This design was run with a modified .lib file in place of the original IHP SG13G2 PDK's. Gate delays, capacitances and power were changed (see the excerpt below), so these are not the results of the original IHP SG13G2. The PDK's .lef, .gds and wire RC files are unchanged.

## config.mk

```make
export PLATFORM = ihp-sg13g2
export DESIGN_NAME = seg7_scan_driver
export DESIGN_NICKNAME = d
export VERILOG_FILES = /design/src/rtl/atm_disp_pkg.sv /design/src/rtl/seg7_encode.sv /design/src/rtl/seg7_scan_driver.sv
export SDC_FILE = /design/constraint.sdc
export NUM_CORES = 1
export LEC_CHECK = 0
export ABC_AREA = 0
export BUFFER_PORTS_ARGS = -buffer_cell sg13g2_buf_4
export CAP_MARGIN = 30
export CORE_UTILIZATION = 58
export DETAILED_ROUTE_END_ITERATION = 8
export LIB_FILES = /design/modified/sg13g2_stdcell_typ_1p20V_25C.lib
export PLACE_DENSITY = 0.9
export SETUP_SLACK_MARGIN = 0.02
export SLEW_MARGIN = 20
export SYNTH_ARGS = -nofsm -noshare
export SYNTH_HDL_FRONTEND = slang
export SYNTH_SLANG_ARGS = --single-unit
```

## constraint.sdc

```tcl
create_clock -name clk -period 1.6 [get_ports clk]
set_input_delay 0 -clock clk [delete_from_list [all_inputs] [get_ports clk]]
set_output_delay 0 -clock clk [all_outputs]
set_load 0.005 [all_outputs]
```

## src/rtl/atm_disp_pkg.sv

```systemverilog
// Shared constants for the ATM balance display.
// Segment patterns are active-low {g,f,e,d,c,b,a}.
package atm_disp_pkg;

    localparam logic [6:0] SEG_0     = 7'b1000000;
    localparam logic [6:0] SEG_1     = 7'b1111001;
    localparam logic [6:0] SEG_2     = 7'b0100100;
    localparam logic [6:0] SEG_3     = 7'b0110000;
    localparam logic [6:0] SEG_4     = 7'b0011001;
    localparam logic [6:0] SEG_5     = 7'b0010010;
    localparam logic [6:0] SEG_6     = 7'b0000010;
    localparam logic [6:0] SEG_7     = 7'b1111000;
    localparam logic [6:0] SEG_8     = 7'b0000000;
    localparam logic [6:0] SEG_9     = 7'b0010000;
    localparam logic [6:0] SEG_DASH  = 7'b0111111;
    localparam logic [6:0] SEG_LET_E = 7'b0000110;
    localparam logic [6:0] SEG_LET_R = 7'b0101111;
    localparam logic [6:0] SEG_BLANK = 7'b1111111;

    localparam logic [3:0] AN_OFF = 4'b1111;

    typedef enum logic [1:0] {
        GL_DIGIT = 2'd0,
        GL_E     = 2'd1,
        GL_R     = 2'd2,
        GL_DASH  = 2'd3
    } glyph_e;

    // Non-decimal nibbles fall through to the dash glyph.
    function automatic logic [6:0] seg_digit(input logic [3:0] n);
        logic [6:0] p;
        p = SEG_DASH;
        case (n)
            4'd0: p = SEG_0;
            4'd1: p = SEG_1;
            4'd2: p = SEG_2;
            4'd3: p = SEG_3;
            4'd4: p = SEG_4;
            4'd5: p = SEG_5;
            4'd6: p = SEG_6;
            4'd7: p = SEG_7;
            4'd8: p = SEG_8;
            4'd9: p = SEG_9;
            default: p = SEG_DASH;
        endcase
        return p;
    endfunction

endpackage

```

## src/rtl/seg7_encode.sv

```systemverilog
// Combinational glyph encoder: nibble/letter/dash/blank
// to an active-low seven-segment pattern.
import atm_disp_pkg::*;

module seg7_encode (
    input  logic [3:0] nibble,
    input  logic       blank,
    input  glyph_e     sel,
    output logic [6:0] pat
);

    always_comb begin
        pat = SEG_BLANK;
        if (!blank) begin
            unique case (sel)
                GL_DIGIT: pat = seg_digit(nibble);
                GL_E:     pat = SEG_LET_E;
                GL_R:     pat = SEG_LET_R;
                GL_DASH:  pat = SEG_DASH;
                default:  pat = SEG_BLANK;
            endcase
        end
    end

endmodule

```

## src/rtl/seg7_scan_driver.sv

```systemverilog
// 4-digit multiplexed seven-segment driver with per-frame
// snapshot, leading-zero blanking and anti-ghost blanking.
import atm_disp_pkg::*;

module seg7_scan_driver #(
    parameter int unsigned REFRESH_DIV = 100000,
    parameter int unsigned BLANK_CYC   = 16
) (
    input  logic        clk,
    input  logic        res,
    input  logic [11:0] bcd,
    input  logic        err,
    output logic [3:0]  an,
    output logic [6:0]  seg,
    output logic        dp
);

    localparam int unsigned CW = $clog2(REFRESH_DIV);

    logic [CW-1:0] cnt;
    logic [1:0]    idx;
    logic [11:0]   snap_bcd;
    logic          snap_err;
    logic          tick;

    logic [3:0]    hun;
    logic [3:0]    ten;
    logic [3:0]    one;
    logic [3:0]    nib;
    logic          blk;
    glyph_e        sel;
    logic [6:0]    pat;
    logic          guard;
    logic [3:0]    an_nxt;
    logic [6:0]    seg_nxt;

    assign tick = (cnt == CW'(REFRESH_DIV - 1));

    always_ff @(posedge clk) begin
        if (res) begin
            cnt      <= '0;
            idx      <= 2'd0;
            snap_bcd <= 12'h000;
            snap_err <= 1'b0;
        end else begin
            cnt <= tick ? '0 : cnt + CW'(1);
            if (tick) begin
                idx <= idx + 2'd1;
            end
            // Capture only at the frame boundary so a frame is never mixed.
            if (tick && idx == 2'd3) begin
                snap_bcd <= bcd;
                snap_err <= err;
            end
        end
    end

    assign hun = snap_bcd[11:8];
    assign ten = snap_bcd[7:4];
    assign one = snap_bcd[3:0];

    always_comb begin
        nib = one;
        blk = 1'b0;
        sel = GL_DIGIT;
        unique case (idx)
            2'd3: blk = 1'b1;
            2'd2: begin
                nib = hun;
                sel = snap_err ? GL_E : GL_DIGIT;
                blk = !snap_err && hun == 4'd0;
            end
            2'd1: begin
                nib = ten;
                sel = snap_err ? GL_R : GL_DIGIT;
                blk = !snap_err && hun == 4'd0 && ten == 4'd0;
            end
            default: begin
                nib = one;
                sel = snap_err ? GL_R : GL_DIGIT;
            end
        endcase
    end

    seg7_encode u_enc (
        .nibble (nib),
        .blank  (blk),
        .sel    (sel),
        .pat    (pat)
    );

    assign guard   = (cnt < CW'(BLANK_CYC));
    assign an_nxt  = guard ? AN_OFF : ~(4'b0001 << idx);
    assign seg_nxt = guard ? SEG_BLANK : pat;

    always_ff @(posedge clk) begin
        if (res) begin
            an  <= AN_OFF;
            seg <= SEG_BLANK;
            dp  <= 1'b1;
        end else begin
            an  <= an_nxt;
            seg <= seg_nxt;
            dp  <= 1'b1;
        end
    end

endmodule
```

## ihp-sg13g2_excerpts/config.mk

```make
# Excerpt of ihp-sg13g2/config.mk
# A value set with ?= is a default, which the design's own settings replace.
export DONT_USE_CELLS += \
sg13g2_lgcp_1 \
sg13g2_sighold \
sg13g2_slgcp_1 \
sg13g2_dfrbp_2
export IO_PLACER_V ?= Metal2
export IO_PLACER_H ?= Metal3
export CORE_MARGIN ?= 17.5
export PLACE_DENSITY ?= 0.65
export MIN_ROUTING_LAYER    ?= Metal2
export MAX_ROUTING_LAYER    ?= Metal5
```

## ihp-sg13g2_excerpts/tech.lef

```lef
# Excerpt of ihp-sg13g2/lef/sg13g2_tech.lef
LAYER Metal2
  TYPE ROUTING ;
  DIRECTION VERTICAL ;
  PITCH 0.48 ;
  WIDTH 0.20 ;
END Metal2
LAYER Metal3
  TYPE ROUTING ;
  DIRECTION HORIZONTAL ;
  PITCH 0.42 ;
  WIDTH 0.20 ;
END Metal3
LAYER Metal4
  TYPE ROUTING ;
  DIRECTION VERTICAL ;
  PITCH 0.48 ;
  WIDTH 0.20 ;
END Metal4
LAYER Metal5
  TYPE ROUTING ;
  DIRECTION HORIZONTAL ;
  PITCH 0.42 ;
  WIDTH 0.20 ;
END Metal5
# Excerpt of ihp-sg13g2/lef/sg13g2_stdcell.lef
SITE CoreSite
  CLASS CORE ;
  SIZE 0.48 BY 3.78 ;
END CoreSite
```

## ihp-sg13g2_excerpts/setRC.tcl

```tcl
# Excerpt of ihp-sg13g2/setRC.tcl
# kohm/um and pF/um, for estimates until the routed wires are extracted.
set_layer_rc -layer Metal2 -resistance 2.53519E-03 -capacitance 1.69121E-04
set_layer_rc -layer Metal3 -resistance 1.54329E-03 -capacitance 1.82832E-04
set_layer_rc -layer Metal4 -resistance 6.31424E-04 -capacitance 1.66454E-04
set_layer_rc -layer Metal5 -resistance 6.84051E-04 -capacitance 8.57431E-05
set_wire_rc -signal -resistance 2.07259E-03 -capacitance 1.73072E-04
set_wire_rc -clock -resistance 2.48603E-03 -capacitance 1.44812E-04
```

## ihp-sg13g2_excerpts/modified/cells.lib

```liberty
/* Modified .lib (not the original IHP SG13G2 values) */
/* An excerpt, not the whole library; the values are the modified ones that the flow read. It holds,
   for a selection of cell families, the type with the most total area after synthesis of run 1. It
   also covers part of the worst setup path after synthesis of run 1. Delay tables are given for
   some arcs of that path, cut to the rows and columns near its slews and loads. Where several
   tables fit an arc's edges, the slowest sets its delay; tables that set no delay on this path are
   left out. The other tables are samples, cut to their first index points. Everything else is left
   out. */
/* /design/modified/sg13g2_stdcell_typ_1p20V_25C.lib (modified) */
library (sg13g2_stdcell_typ_1p20V_25C) {
  delay_model : table_lookup;
  capacitive_load_unit (1,pf);
  leakage_power_unit : "1pW";
  time_unit : "1ns";
  voltage_unit : "1V";
  input_threshold_pct_fall : 50;
  input_threshold_pct_rise : 50;
  nom_voltage : 1.2;
  output_threshold_pct_fall : 50;
  output_threshold_pct_rise : 50;
  slew_lower_threshold_pct_fall : 20;
  slew_lower_threshold_pct_rise : 20;
  slew_upper_threshold_pct_fall : 80;
  slew_upper_threshold_pct_rise : 80;
  power_lut_template (POWER_7x7ds1) {
    variable_1 : input_transition_time;
    variable_2 : total_output_net_capacitance;
  }
  lu_table_template (TIMING_DELAY_7x7ds1) {
    variable_1 : input_net_transition;
    variable_2 : total_output_net_capacitance;
  }
  power_lut_template (passive_POWER_7x1ds1) {
    variable_1 : input_transition_time;
  }
  cell (sg13g2_a21oi_2) {
    area : 14.5152;
    cell_leakage_power : 389.208;
    pin (Y) {
      direction : "output";
      function : "!((A1*A2)+B1)";
      max_capacitance : 0.6;
      timing () {
        related_pin : "A1";
        timing_sense : negative_unate;
        timing_type : combinational;
        cell_rise (TIMING_DELAY_7x7ds1) {
          index_1 ("0.0186, 0.0966, 0.174");
          index_2 ("0.001, 0.0468");
          values ( \
            "0.0627531, 0.262424", \
            "0.0989279, 0.310013", \
            "0.117952, 0.349891" \
          );
        }
      }
    }
    pin (A1) {
      direction : "input";
      capacitance : 0.00540613;
    }
    pin (A2) {
      direction : "input";
      capacitance : 0.00565466;
    }
    pin (B1) {
      direction : "input";
      capacitance : 0.0052453;
    }
  }
  cell (sg13g2_and2_1) {
    area : 9.072;
    cell_leakage_power : 165.132;
    pin (X) {
      direction : "output";
      function : "(A*B)";
      max_capacitance : 0.3;
    }
    pin (A) {
      direction : "input";
      capacitance : 0.00279682;
    }
    pin (B) {
      direction : "input";
      capacitance : 0.00278973;
    }
  }
  cell (sg13g2_and4_1) {
    area : 14.5152;
    pin (X) {
      direction : "output";
      function : "(A*B*C*D)";
      max_capacitance : 0.3;
      timing () {
        related_pin : "A";
        timing_sense : positive_unate;
        timing_type : combinational;
        cell_rise (TIMING_DELAY_7x7ds1) {
          index_1 ("0.0966, 0.174");
          index_2 ("0.001, 0.0234");
          values ( \
            "0.136667, 0.216042", \
            "0.160004, 0.24025" \
          );
        }
      }
    }
    pin (A) {
      direction : "input";
      capacitance : 0.00260675;
    }
    pin (B) {
      direction : "input";
      capacitance : 0.00274537;
    }
    pin (C) {
      direction : "input";
      capacitance : 0.00274031;
    }
    pin (D) {
      direction : "input";
      capacitance : 0.00274907;
    }
  }
  cell (sg13g2_buf_2) {
    area : 9.072;
    cell_leakage_power : 201.515;
    pin (X) {
      direction : "output";
      function : "A";
      max_capacitance : 0.6;
    }
    pin (A) {
      direction : "input";
      capacitance : 0.0031693;
    }
  }
  cell (sg13g2_buf_8) {
    area : 23.5872;
    pin (X) {
      direction : "output";
      function : "A";
      max_capacitance : 2.4;
      timing () {
        related_pin : "A";
        timing_sense : positive_unate;
        timing_type : combinational;
        cell_rise (TIMING_DELAY_7x7ds1) {
          index_1 ("0.0186, 0.0966, 0.174");
          index_2 ("0.001, 0.1872, 0.312");
          values ( \
            "0.0608987, 0.140295, 0.18811", \
            "0.10211, 0.182788, 0.23044", \
            "0.128921, 0.211739, 0.259289" \
          );
        }
      }
    }
    pin (A) {
      direction : "input";
      capacitance : 0.0103646;
    }
  }
  cell (sg13g2_dfrbpq_1) {
    area : 48.9888;
    cell_leakage_power : 944.455;
    pin (Q) {
      direction : "output";
      function : "IQ";
      max_capacitance : 0.3;
      timing () {
        related_pin : "CLK";
        timing_sense : non_unate;
        timing_type : rising_edge;
        cell_rise (TIMING_DELAY_7x7ds1) {
          index_1 ("0.0186, 0.0966");
          index_2 ("0.001, 0.0234, 0.039");
          values ( \
            "0.214147, 0.303532, 0.362875", \
            "0.26562, 0.355792, 0.415294" \
          );
        }
      }
    }
    pin (CLK) {
      direction : "input";
      capacitance : 0.0026312;
      internal_power () {
        rise_power (passive_POWER_7x1ds1) {
          index_1 ("0.0186, 0.0966");
          values ( \
            "0.00651761, 0.00628969" \
          );
        }
      }
    }
    pin (D) {
      direction : "input";
      capacitance : 0.00134864;
    }
    pin (RESET_B) {
      direction : "input";
      capacitance : 0.00483233;
    }
    ff (IQ,IQN) {
      clear : "RESET_B'";
      clocked_on : "CLK";
      next_state : "D";
    }
  }
  cell (sg13g2_inv_1) {
    area : 5.4432;
    cell_leakage_power : 109.626;
    pin (Y) {
      direction : "output";
      function : "!(A)";
      max_capacitance : 0.3;
      timing () {
        related_pin : "A";
        timing_sense : negative_unate;
        timing_type : combinational;
        cell_rise (TIMING_DELAY_7x7ds1) {
          index_1 ("0.0186, 0.0966, 0.174");
          index_2 ("0.001, 0.0234");
          values ( \
            "0.0180969, 0.0747093", \
            "0.0350534, 0.112094", \
            "0.0435242, 0.141706" \
          );
        }
      }
    }
    pin (A) {
      direction : "input";
      capacitance : 0.00335492;
    }
  }
  cell (sg13g2_mux2_1) {
    area : 18.144;
    cell_leakage_power : 290.68;
    pin (X) {
      direction : "output";
      function : "(!S*A0)+(S*A1)";
      max_capacitance : 0.3;
      timing () {
        related_pin : "A0";
        timing_sense : positive_unate;
        timing_type : combinational;
        cell_rise (TIMING_DELAY_7x7ds1) {
          index_1 ("0.0186, 0.0966, 0.174");
          index_2 ("0.001, 0.0234");
          values ( \
            "0.0653205, 0.123709", \
            "0.0946831, 0.153347", \
            "0.114664, 0.174066" \
          );
        }
      }
      internal_power () {
        related_pin : "S";
        rise_power (POWER_7x7ds1) {
          index_1 ("0.0186, 0.0966");
          index_2 ("0.001, 0.0234, 0.039");
          values ( \
            "0.00953061, 0.00993024, 0.00995911", \
            "0.0094347, 0.00981407, 0.00987539" \
          );
        }
      }
    }
    pin (A0) {
      direction : "input";
      capacitance : 0.00375374;
    }
    pin (A1) {
      direction : "input";
      capacitance : 0.00389422;
    }
    pin (S) {
      direction : "input";
      capacitance : 0.00681792;
    }
  }
  cell (sg13g2_nand2_1) {
    area : 7.2576;
    cell_leakage_power : 138.118;
    pin (Y) {
      direction : "output";
      function : "!(A*B)";
      max_capacitance : 0.3;
      internal_power () {
        related_pin : "B";
        rise_power (POWER_7x7ds1) {
          index_1 ("0.0186, 0.0966, 0.174");
          index_2 ("0.001, 0.0234, 0.039");
          values ( \
            "0.00113171, 0.00121731, 0.00120299", \
            "0.0010432, 0.00113833, 0.00114134", \
            "0.0011107, 0.00110255, 0.00112408" \
          );
        }
      }
    }
    pin (A) {
      direction : "input";
      capacitance : 0.00251076;
    }
    pin (B) {
      direction : "input";
      capacitance : 0.00259096;
    }
  }
  cell (sg13g2_nand3_1) {
    area : 9.072;
    pin (Y) {
      direction : "output";
      function : "!(A*B*C)";
      max_capacitance : 0.3;
      timing () {
        related_pin : "C";
        timing_sense : negative_unate;
        timing_type : combinational;
        cell_fall (TIMING_DELAY_7x7ds1) {
          index_1 ("0.0966, 0.174, 0.3294");
          index_2 ("0.001, 0.0234");
          values ( \
            "0.0828929, 0.223763", \
            "0.099889, 0.250183", \
            "0.123249, 0.295429" \
          );
        }
      }
    }
    pin (A) {
      direction : "input";
      capacitance : 0.0025054;
    }
    pin (B) {
      direction : "input";
      capacitance : 0.00261826;
    }
    pin (C) {
      direction : "input";
      capacitance : 0.00259188;
    }
  }
  cell (sg13g2_nor2_1) {
    area : 7.2576;
    cell_leakage_power : 94.5328;
    pin (Y) {
      direction : "output";
      function : "!(A+B)";
      max_capacitance : 0.3;
    }
    pin (A) {
      direction : "input";
      capacitance : 0.00361841;
    }
    pin (B) {
      direction : "input";
      capacitance : 0.00347368;
    }
  }
  cell (sg13g2_nor2_2) {
    area : 10.8864;
    pin (Y) {
      direction : "output";
      function : "!(A+B)";
      max_capacitance : 0.3;
      timing () {
        related_pin : "B";
        timing_sense : negative_unate;
        timing_type : combinational;
        cell_rise (TIMING_DELAY_7x7ds1) {
          index_1 ("0.0186, 0.0966");
          index_2 ("0.001, 0.0234");
          values ( \
            "0.042864, 0.137058", \
            "0.0711872, 0.183874" \
          );
        }
      }
    }
    pin (A) {
      direction : "input";
      capacitance : 0.00690595;
    }
    pin (B) {
      direction : "input";
      capacitance : 0.00666914;
    }
  }
  cell (sg13g2_o21ai_1) {
    area : 9.072;
    cell_leakage_power : 120.308;
    pin (Y) {
      direction : "output";
      function : "!((A1+A2)*B1)";
      max_capacitance : 0.3;
      timing () {
        related_pin : "A1";
        timing_sense : negative_unate;
        timing_type : combinational;
        cell_rise (TIMING_DELAY_7x7ds1) {
          index_1 ("0.0186, 0.0966");
          index_2 ("0.001, 0.0234, 0.039");
          values ( \
            "0.0955833, 0.319787, 0.473307", \
            "0.136348, 0.366126, 0.520051" \
          );
        }
      }
    }
    pin (A1) {
      direction : "input";
      capacitance : 0.00300068;
    }
    pin (A2) {
      direction : "input";
      capacitance : 0.00297313;
    }
    pin (B1) {
      direction : "input";
      capacitance : 0.00285657;
    }
  }
  cell (sg13g2_or2_1) {
    area : 9.072;
    cell_leakage_power : 122.938;
    pin (X) {
      direction : "output";
      function : "(A+B)";
      max_capacitance : 0.3;
      timing () {
        related_pin : "A";
        timing_sense : positive_unate;
        timing_type : combinational;
        cell_rise (TIMING_DELAY_7x7ds1) {
          index_1 ("0.0186, 0.0966, 0.174");
          index_2 ("0.001, 0.0234, 0.039");
          values ( \
            "0.043966, 0.095426, 0.129304", \
            "0.0729537, 0.124822, 0.158741", \
            "0.0916477, 0.144194, 0.178081" \
          );
        }
      }
    }
    pin (A) {
      direction : "input";
      capacitance : 0.00224656;
    }
    pin (B) {
      direction : "input";
      capacitance : 0.00209038;
    }
  }
  cell (sg13g2_tiehi) {
    area : 7.2576;
    cell_leakage_power : 80.1312;
    pin (L_HI) {
      direction : "output";
      function : "1";
    }
  }
  cell (sg13g2_xor2_1) {
    area : 14.5152;
    cell_leakage_power : 330.822;
    pin (X) {
      direction : "output";
      function : "(A^B)";
      max_capacitance : 0.3;
      timing () {
        related_pin : "B";
        timing_sense : positive_unate;
        timing_type : combinational;
        when : "!A";
        cell_fall (TIMING_DELAY_7x7ds1) {
          index_1 ("0.0186, 0.0966, 0.174");
          index_2 ("0.001, 0.0234, 0.039");
          values ( \
            "0.106063, 0.185858, 0.231958", \
            "0.146953, 0.22864, 0.275134", \
            "0.174797, 0.258539, 0.30559" \
          );
        }
      }
    }
    pin (A) {
      direction : "input";
      capacitance : 0.00758376;
    }
    pin (B) {
      direction : "input";
      capacitance : 0.00677901;
    }
  }
}
```

(results with the modified .lib)
# Word level (Yosys, flattened, before mapping)
# Memories as Yosys holds them, arrays and structs flattened.
# Cells that the tools add are included.
[totals] regBits=43 rom_bits=112 inputBits=15 out_inout_bits=12 word_cells=35 mem_count=1
[classes] n_addsub=2 n_lt_le_gt_ge=1 eq_ne=7 shift=1 n_mux=6 bitwise=1 n_reduce_logical=10
[mem_list] memory="(no name shown)" words=16 width=7 read_ports=1 rd_ports_with_merged_regs=0 write_ports=0 line="atm_disp_pkg.sv:33" source="case (n)"
[op_table] op="one-hot mux 7 bit (4 select lines)" count=1
[op_table] op="adder 17 x 1 -> 17 bit, second input constant" count=1
[op_table] op="equality test 17 bit, second input constant" count=1
[op_table] op="less-than comparator 17 x 5 -> 1 bit, second input constant" count=1
[op_table] op="equality test 2 bit, second input constant" count=4
[op_table] op="zero test 4 bit" count=2
[op_table] op="one-hot mux 4 bit (2 select lines)" count=1
[op_table] op="equality test 2 x 1 -> 1 bit, second input constant" count=2
[op_table] op="NOT 4 bit" count=1
[op_table] op="one-hot mux 2 bit (2 select lines)" count=1
[op_table] op="OR reduction 2 bit" count=2
[op_table] op="left shift 1 x 2 -> 4 bit, first input constant" count=1
[op_table] op="logical AND 1 bit" count=3
[op_table] op="one-hot mux 1 bit (3 select lines)" count=1
[op_table] op="OR reduction 3 bit" count=1
[op_table] op="adder 2 x 1 -> 2 bit, second input constant" count=1
[op_table] op="zero test 2 bit" count=1
[op_table] op="2-to-1 mux 2 bit" count=1
[op_table] op="zero test 1 bit" count=1
[op_table] op="2-to-1 mux 1 bit" count=1

# Logic depth before layout (Yosys ltp)
# Gate-level depths: netlist of run 1.
[depth] word_depth=5 depth_mapped=8 depth_no_buf=6

# Cells and area by module
# A second synthesis of run 1 with hierarchy kept.
[hier_totals] hier_cells=250 hier_area_um2=4213.0
[by_module_without_submodules] mod="seg7_scan_driver" n_inst=1 cells_each=216 area_per_inst_um2=3911.8 seq_area_each_um2=2106.5
[by_module_without_submodules] mod="seg7_encode" n_inst=1 cells_each=34 area_per_inst_um2=301.2 seq_area_each_um2=0.0

# Worst setup path after synthesis of run 1
# OpenSTA, ideal clock, no wires.
[synth_timing] path_type="register to register" from="register cnt[0]" to="register cnt[15]" setup_time_ns=0.173 arrival_ns=1.311 t_required_ns=1.427 setup_slack_ns=0.116 path_stages_with_launch=8 n_path_buf=1 synth_period_minus_slack_ns=1.484 path_cell_list="dfrbpq_1 > and4_1 > buf_8 > nand4_1 > nor3_2 > nand3_1 > xor2_1 > nor2_2"
[synth_via] elab_chain_len=2 word_cells_on_any_way=3 classes_between="1 x add/sub; 1 x eq/ne; 1 x reduce/logical"
[synth_rtl] element="start, declared" line="seg7_scan_driver.sv:20" source="logic [CW-1:0] cnt;"
[synth_rtl] element="start signal, assigned" line="seg7_scan_driver.sv:46" source="cnt <= tick ? '0 : cnt + CW'(1);"
[synth_rtl] element="parallel branches: the longest is 2 deep, another holds adder 17 x 1 -> 17 bit"
# Parallel ways; which one is timed is not known.
# A chain may end at the register's enable or synchronous reset.

# Worst setup path in the final report of run 1
[layout_timing] from="register cnt[11]" to="register snap_bcd[11]"
[layout_via] elab_chain_len=2
[layout_rtl] element="equality test 17 bit" line="seg7_scan_driver.sv:37" source="assign tick = (cnt == CW'(REFRESH_DIV - 1));"
[layout_rtl] element="logical AND 1 bit" line="seg7_scan_driver.sv:51" source="if (tick && idx == 2'd3) begin"
[layout_rtl] element="end signal, assigned" line="seg7_scan_driver.sv:43" source="snap_bcd <= 12'h000;"
[layout_rtl] element="end signal, assigned" line="seg7_scan_driver.sv:52" source="snap_bcd <= bcd;"
[layout_rtl] element="end, declared" line="seg7_scan_driver.sv:22" source="logic [11:0] snap_bcd;"
# No other way between the ends.

# Cells and area after synthesis of run 1, for the excerpt's cell types
[synth_cell_usage] cell="dfrbpq_1" count=43 area_um2=2106.5
[synth_cell_usage] cell="nand2_1" count=33 area_um2=239.5
[synth_cell_usage] cell="mux2_1" count=12 area_um2=217.7
[synth_cell_usage] cell="a21oi_2" count=13 area_um2=188.7
[synth_cell_usage] cell="nor2_1" count=23 area_um2=166.9
[synth_cell_usage] cell="xor2_1" count=11 area_um2=159.7
[synth_cell_usage] cell="nand3_1" count=14 area_um2=127.0
[synth_cell_usage] cell="and2_1" count=5 area_um2=45.4
[synth_cell_usage] cell="buf_2" count=4 area_um2=36.3
[synth_cell_usage] cell="o21ai_1" count=4 area_um2=36.3
[synth_cell_usage] cell="or2_1" count=3 area_um2=27.2
[synth_cell_usage] cell="buf_8" count=1 area_um2=23.6
[synth_cell_usage] cell="inv_1" count=3 area_um2=16.3
[synth_cell_usage] cell="and4_1" count=1 area_um2=14.5
[synth_cell_usage] cell="nor2_2" count=1 area_um2=10.9
[synth_cell_usage] cell="tiehi" count=1 area_um2=7.3
[synth_cell_usage] cell="other types (13)" count=51 area_um2=553.3
[synth_cell_usage] cell="total" count=223 area_um2=3977.1

# Worst setup path after synthesis of run 1, arc by arc
# OpenSTA, ideal clock, no wires.
[synth_path_start] path_type="register to register" launch_clk_at_ns=0.0000
[synth_arcs] cell="dfrbpq_1" arc="CLK->Q" edges="rise->rise" input_slew_ns=0.0000 load_cap_pF=0.0187 cell_delay_ns=0.2724
[synth_arcs] cell="and4_1" arc="A->X" edges="rise->rise" input_slew_ns=0.1167 load_cap_pF=0.0105 cell_delay_ns=0.1766
[synth_arcs] cell="buf_8" arc="A->X" edges="rise->rise" input_slew_ns=0.0652 load_cap_pF=0.0204 cell_delay_ns=0.0938
[synth_arcs] cell="nand4_1" arc="C->Y" edges="rise->fall" input_slew_ns=0.0282 load_cap_pF=0.0105 cell_delay_ns=0.1580
[synth_arcs] cell="nor3_2" arc="B->Y" edges="fall->rise" input_slew_ns=0.1637 load_cap_pF=0.0148 cell_delay_ns=0.2321
[synth_arcs] cell="nand3_1" arc="C->Y" edges="rise->fall" input_slew_ns=0.1938 load_cap_pF=0.0067 cell_delay_ns=0.1416
[synth_arcs] cell="xor2_1" arc="B->X" edges="fall->fall" input_slew_ns=0.0935 load_cap_pF=0.0065 cell_delay_ns=0.1653
[synth_arcs] cell="nor2_2" arc="B->Y" edges="fall->rise" input_slew_ns=0.0913 load_cap_pF=0.0013 cell_delay_ns=0.0710
[synth_path_end] arrival_ns=1.3110 t_required_ns=1.4267 setup_slack_ns=0.1158

(results with the modified .lib)
==> impl_metrics.csv, run 1 <==
group,metric,value,unit
global_routing,grt_start_max_net_pins,9,
critical_path,reg2reg_from,"cnt[11]",
clocking,h-tree-depth,3,
drt,antenna_left,0,
finish,fillCellCount,237,
hold_path,worstHoldPathCells,3,
run_status,outcome,"complete, no violations",
critical_path,endpoint_kind,"flip-flop",
clocking,cts_buffers,9,
drt,wl,6.75,mm
floorplanning,io_pins,27,
pwr,p_sw_share,21.3,%
floorplanning,core.rowCount,21,
yosys,ys_seq_area_share,53.0,%
hold_path,worst_hold_path.endpoint,"cnt[4]",
critical_path,start_kind,"flip-flop",
pwr,p_leak,170,nW
global_routing,grt_usage,7.08,%
critical_path,path_class,"reg2reg",
placement,dpl-instance-area,4750,sq um
sta,slew_headroom,89.2,%
yosys,synthTopCellsByArea,"dfrbpq_1, nand2_1, mux2_1",
finish,antennaDiodeCount,0,
placement,dp_hpwl,4.82,mm
critical_path,r2r_cells,7,
pwr,switchingPower,0.277,mW
floorplanning,fp.dieH,118,um
floorplanning,coreArea,6520,sq um
placement,gp_congestion,0.476,
sta,hold_viol,0,
global_routing,antenna_found_initial,0,
clocking,insertion_delay,0.26,ns
pwr,pwr-share-comb,5.1,%
critical_path,arrival,1.60,ns
finish,num-nets-final,348,
finish,fin_area,5250,sq um
finish,syn2layout_area_growth,31.9,%
pwr,ir_worst_vdd,0.00165,V
yosys,ys_warn_count,1,
drt,routedWlPerCell,20.1,um
sta,fmax,655,MHz
clocking,cts_tree,"built",
yosys,synth_top_area_cell,"dfrbpq_1",
hold_path,hold_path.class,"in2reg",
yosys,synth_flop_cell,"dfrbpq_1",
yosys,synth.distinct_cells,29,
drt,avgViaCountPerCell,5.29,
yosys,ys_seq_elements,43,
pwr,clkPwrFrac,30.5,%
run,drv_cap,0,
pwr,p_int,1.02,mW
floorplanning,tap-cell-count,0,
sta,fin_tns_setup,0,ns
clocking,clockRootBuffer,"buf_4",
floorplanning,start_util,61.0,%
clocking,cts_buffer_depth,2,
critical_path,worstPathMaxFanout,7,
critical_path,reg2reg_to,"snap_bcd[11]",
sta,setup_viol,0,
clocking,path_clk_slew,0.05,ns
pwr,seq_power_share,64.4,%
hold_path,hp-start,"res",
sta,clock_skew,0.00319,ns
critical_path,r2r_setup_slack,0.07,ns
floorplanning,die-width,118,um
sta,drv_fanout,0,
sta,tightest_slew,0.270,ns
clocking,cts.sinks,43,
finish,drive_above_1_share,19.6,%
yosys,synth.most_common_cell,"dfrbpq_1",
drt,num_vias,1776,
drt,drt_pre_antenna_iters,4,
yosys,netlist_instances,223,
yosys,synth_area_per_cell,17.8,sq um
critical_path,cp.required,1.67,ns
yosys,synthTopCellsByCount,"dfrbpq_1, nand2_1, nor2_1",
yosys,synthesis.area,3980,sq um
floorplanning,die-area,13900,sq um
sta,slew_violations,0,
yosys,synth_top_area_share,53.0,%
global_routing,grt_first_pass_wirelength,10.9,mm
sta,rsz0062_at_grt,"true",
sta,fin_crit_sh,95.5,%
placement,io_buffers,25,
global_routing,grt_pass1_vias,1799,
global_routing,overflow,0,
drt,drcViolationCount,0,
drt,dr.first_iter.drc_count,89,
pwr,cellPowerDensity,248,nW/um^2
sta,fin_crit,1.53,ns
==> state kept, by name, indices dropped and copies added, names as in the netlist <==
name / cells
snap_err: 1
snap_bcd: 12
seg: 7
an: 4
cnt: 17
idx: 2
==> power by group through the flow <==
stage	combinational, mW	clock, mW	sequential, mW
2_1_floorplan	0.0207	0	0.850
3_3_place_gp	0.0456	0	0.849
3_5_place_dp	0.0464	0	0.849
4_1_cts	0.0630	0.408	0.837
5_1_grt	0.0742	0.447	0.837
6_report	0.0669	0.396	0.838
==> stage by stage <==
step	power (mW)	utilization, %	setup WS (ns)	std cells	hold WS, ns
2_1_floorplan	0.871	-	0.116	266	0.0711
3_3_place_gp	0.894	72.9	0.0603	305	0.214
3_5_place_dp	0.895	72.9	-0.0277	305	0.212
4_1_cts	1.31	79.1	0.0683	334	0.350
5_1_grt	1.36	80.5	-0.0344	336	0.354
6_report	1.30	80.5	0.0722	336	0.355
==> cells in the final DEF, fill, tap and decap left out, types with 2 or more instances in the layout <==
cell type / instances
tiehi: 44
dfrbpq_1: 42
buf_4: 35
nand2_1: 32
buf_1: 23
nor2_1: 21
nand2b_1: 17
a21oi_2: 14
nand3_1: 14
dlygate4sd3_1: 14
mux2_1: 12
xor2_1: 11
xnor2_1: 7
and2_1: 5
nand4_1: 4
o21ai_1: 4
buf_8: 4
buf_2: 4
and3_1: 3
nor2_2: 3
or2_1: 3
inv_1: 3
nor4_1: 3
nor3_2: 2
nor2b_1: 2
a22oi_1: 2
==> critical path: stages, from the launching register on <==
cell and delay, ns:
dfrbpq_1 0.29, nor4_2 0.27, nand2_2 0.12, nor3_2 0.17
buf_4 0.19, buf_2 0.11, nand2b_1 0.09, a21oi_2 0.11
==> worst max-delay path by stage <==
stage	end	slack (ns)	cells past startpoint	start
floorplan	cnt[15]	0.12	7	cnt[0]
global placement	snap_bcd[4]	0.06	6	cnt[11]
detailed placement	snap_bcd[11]	-0.03	6	cnt[11]
CTS	snap_bcd[10]	0.07	7	cnt[3]
global route	cnt[15]	-0.03	6	cnt[2]
finish	snap_bcd[11]	0.07	7	cnt[11]
==> cell families (layout without fill, tap and decap cells) <==
kind of cell	count (synthesis)	after routing	share of synthesized area, %
buf+inv	13	83	3.19
simple gates	115	115	25.0
flops	43	43	53.0
xor+xnor	18	18	6.57
compound gates	21	21	6.66
other cells	1	44	0.182
mux	12	12	5.47
==> routing by layer <==
layer   vias up  track usage [%]  routed length [um]
Metal5        -                0                   0
Metal4        0                0                 223
Metal3       37             9.59                2590
Metal2      783             20.1                3930
Metal1      956                -                   -
==> cell type report <==
| class | instances | area [sq um] | area share (%) |
|---|---|---|---|
| timing repair buffer | 66 | 867 | 16.5 |
| tie | 44 | 319 | 6.09 |
| multi-input combinational | 166 | 1770 | 33.7 |
| inverter | 3 | 16.3 | 0.311 |
| sequential | 43 | 2110 | 40.2 |
| clock buffer | 14 | 167 | 3.18 |
==> what timing repair did <==
action / CTS / global route
gates resized for setup: 0 / 15
setup buffers: 1 / 2
pin swaps: 1 / 7
endpoints found under the setup margin: 13 / 20
hold buffers: 14 / 0
hold endpoints to repair: 17 / 0
Power figures use the tool's default switching activity.
==> run 2, diff against run 1 <==
- CORE_UTILIZATION: 58 -> 52
- PLACE_DENSITY: 0.9 -> 0.85
- clock period: 1.6 -> 1.4 ns (I/O delays scaled with it)
(results with the modified .lib)
==> run 2 against run 1 <==
The flow now finishes with violations (negative setup slack); final cell count up 6.5%; flip-flop and latch count stayed put; utilization decreased by 4.7 points; maximum frequency fell by 0.86%; combinational power grew 14%; sequential power up 14%; first-iteration DRC count is 11% lower; routed wire length increased by 4.6%; critical path type unchanged; largest cell class unchanged.
==> impl_metrics.csv, run 2 (synthesis results as in run 1) <==
group,metric,value,unit
pwr,p_leak,210,nW
placement,gp_congestion,0.474,
drt,drcViolationCount,0,
clocking,cts_buffers,9,
floorplanning,core.rowCount,22,
sta,slew_violations,0,
run_status,outcome,"complete, but fails checks",
pwr,pwr-share-comb,5.0,%
global_routing,antenna_found_initial,0,
floorplanning,coreArea,7220,sq um
pwr,cellPowerDensity,276,nW/um^2
pwr,p_sw_share,21.8,%
critical_path,critical-path-top-delay-family,"simple AND/OR/NAND/NOR gates",
clocking,h-tree-depth,3,
finish,layout.cells.non_filler,358,
drt,drt_pre_antenna_iters,4,
placement,dpl-instance-area,4920,sq um
critical_path,slowest_delay,0.28,ns
finish,final_common_cell,"tiehi",
pwr,clkPwrFrac,31.6,%
critical_path,endpoint_kind,"flip-flop",
floorplanning,tap-cell-count,0,
floorplanning,die-area,15000,sq um
finish,largest_registers,"cnt: 17 flops, snap_bcd: 12 flops, seg: 7 flops",
pwr,seq_power_share,63.4,%
critical_path,worstPathMaxFanout,4,
floorplanning,io_pins,27,
finish,num-nets-final,368,
finish,largest_reg_flops,17,
placement,dp_hpwl,5.00,mm
pwr,p_int,1.18,mW
drt,antenna_left,0,
placement,io_buffers,25,
global_routing,grt_pass1_vias,1905,
drt,avgViaCountPerCell,5.11,
sta,slew_headroom,88.9,%
finish,final_cell_mix,"tiehi, buf_1, dfrbpq_1",
sta,rsz0062_at_grt,"true",
hold_path,hold_path.class,"in2reg",
placement,placedCellCount,324,
floorplanning,fp.dieH,122,um
sta,fin_crit_sh,110,%
drt,wl,7.06,mm
global_routing,grt_usage,6.89,%
finish,top_register,"cnt",
clocking,clockRootBuffer,"buf_4",
floorplanning,die-width,122,um
pwr,switchingPower,0.329,mW
clocking,cts_tree,"built",
pwr,ir_worst_vdd,0.00254,V
finish,antennaDiodeCount,0,
sta,hold_viol,0,
sta,fin_crit,1.54,ns
drt,num_vias,1830,
clocking,cts_buffer_depth,2,
global_routing,overflow,0,
critical_path,cpMostUsedCell,"nand4_1",
critical_path,crit_buf_inv,0,
clocking,cts.sinks,43,
floorplanning,start_util,55.0,%
finish,syn2layout_area_growth,37.6,%
critical_path,start_kind,"flip-flop",
critical_path,cp_cell_sequence,"and4_1, nand4_1, nor3_2, nand4_1, or2_1, a21oi_2",
sta,clock_skew,0.0111,ns
finish,fin_area,5470,sq um
critical_path,path_class,"reg2reg",
clocking,path_clk_slew,0.05,ns
critical_path,cp.required,1.48,ns
global_routing,grt_first_pass_wirelength,11.7,mm
run,drv_cap,0,
finish,utilization,75.8,%
run_status,violations,"negative setup slack",
critical_path,cp_slowest_cell,"nor3_2",
sta,setup_slack,-0.141,ns
finish,drive_above_1_share,23.7,%
drt,routedWlPerCell,19.7,um
sta,drv_fanout,0,
global_routing,grt_start_max_net_pins,9,
clocking,insertion_delay,0.26,ns
sta,tightest_slew,0.278,ns
sta,setup_viol,16,
sta,whs,0.350,ns
sta,fmax,649,MHz
drt,dr.first_iter.drc_count,79,
sta,fin_tns_setup,-0.888,ns
critical_path,arrival,1.62,ns
[run 2: cell types whose count changed in the layout (fill, tap and decap cells not counted), sizes merged]
| cell | before | now |
|---|---|---|
| buf | 66 | 88 |
[run 2: layer usage]
metal	vias up	track usage, %	share of wire, %	routed length, um
Metal1	997	-	-	-
Metal2	794	19.8	59	4150
Metal3	39	9.08	38	2710
Metal4	0	0.0926	2.8	196
Metal5	-	0	0	0
[run 2: worst reg2reg max path, stage by stage, from the launching register on]
cell	delay (ns)
dfrbpq_1	0.26
and4_1	0.19
nand4_1	0.20
nor3_2	0.28
nand4_1	0.22
or2_1	0.13
a21oi_2	0.09
[run 2: what timing repair did]
action	CTS	global route
pin swaps	18	8
setup buffers	2	2
setup endpoints to repair	30	41
gates resized for setup	21	6
hold endpoints to repair	17	0
hold buffers	14	0
[run 2: layout make-up]
type | count | area [sq um]
inverters | 3 | 16.3
fillers | 304 | 1750
clock buffers | 16 | 181
multi-input cells | 166 | 1820
tie cells | 44 | 319
repair buffers | 86 | 1030
flip-flops and latches | 43 | 2110
[run 2: stage by stage]
stage	worst slack (ns)	power [mW]
6_report	-0.141	1.51
5_1_grt	-0.216	1.58
4_1_cts	-0.0626	1.52
3_5_place_dp	-0.0820	1.02
3_3_place_gp	-0.0251	1.02
2_1_floorplan	-0.0629	0.996
[run 2: path summary, 6_finish.rpt]
path         depth (start not counted)   start  slack (ns)       to
max                                  6  cnt[1]       -0.14  cnt[16]
min                                  3     res        0.35   cnt[4]
min reg2reg                          1  idx[1]        0.42    an[2]
max reg2reg                          6  cnt[1]       -0.14  cnt[16]
[run 2: power by group through the flow]
stage | combinational (mW) | clock [mW] | sequential, mW
after floorplan | 0.0237 | 0 | 0.972
after global placement | 0.0512 | 0 | 0.970
after detailed placement | 0.0524 | 0 | 0.970
after CTS | 0.0723 | 0.491 | 0.956
after global routing | 0.0838 | 0.541 | 0.955
final | 0.0762 | 0.477 | 0.957
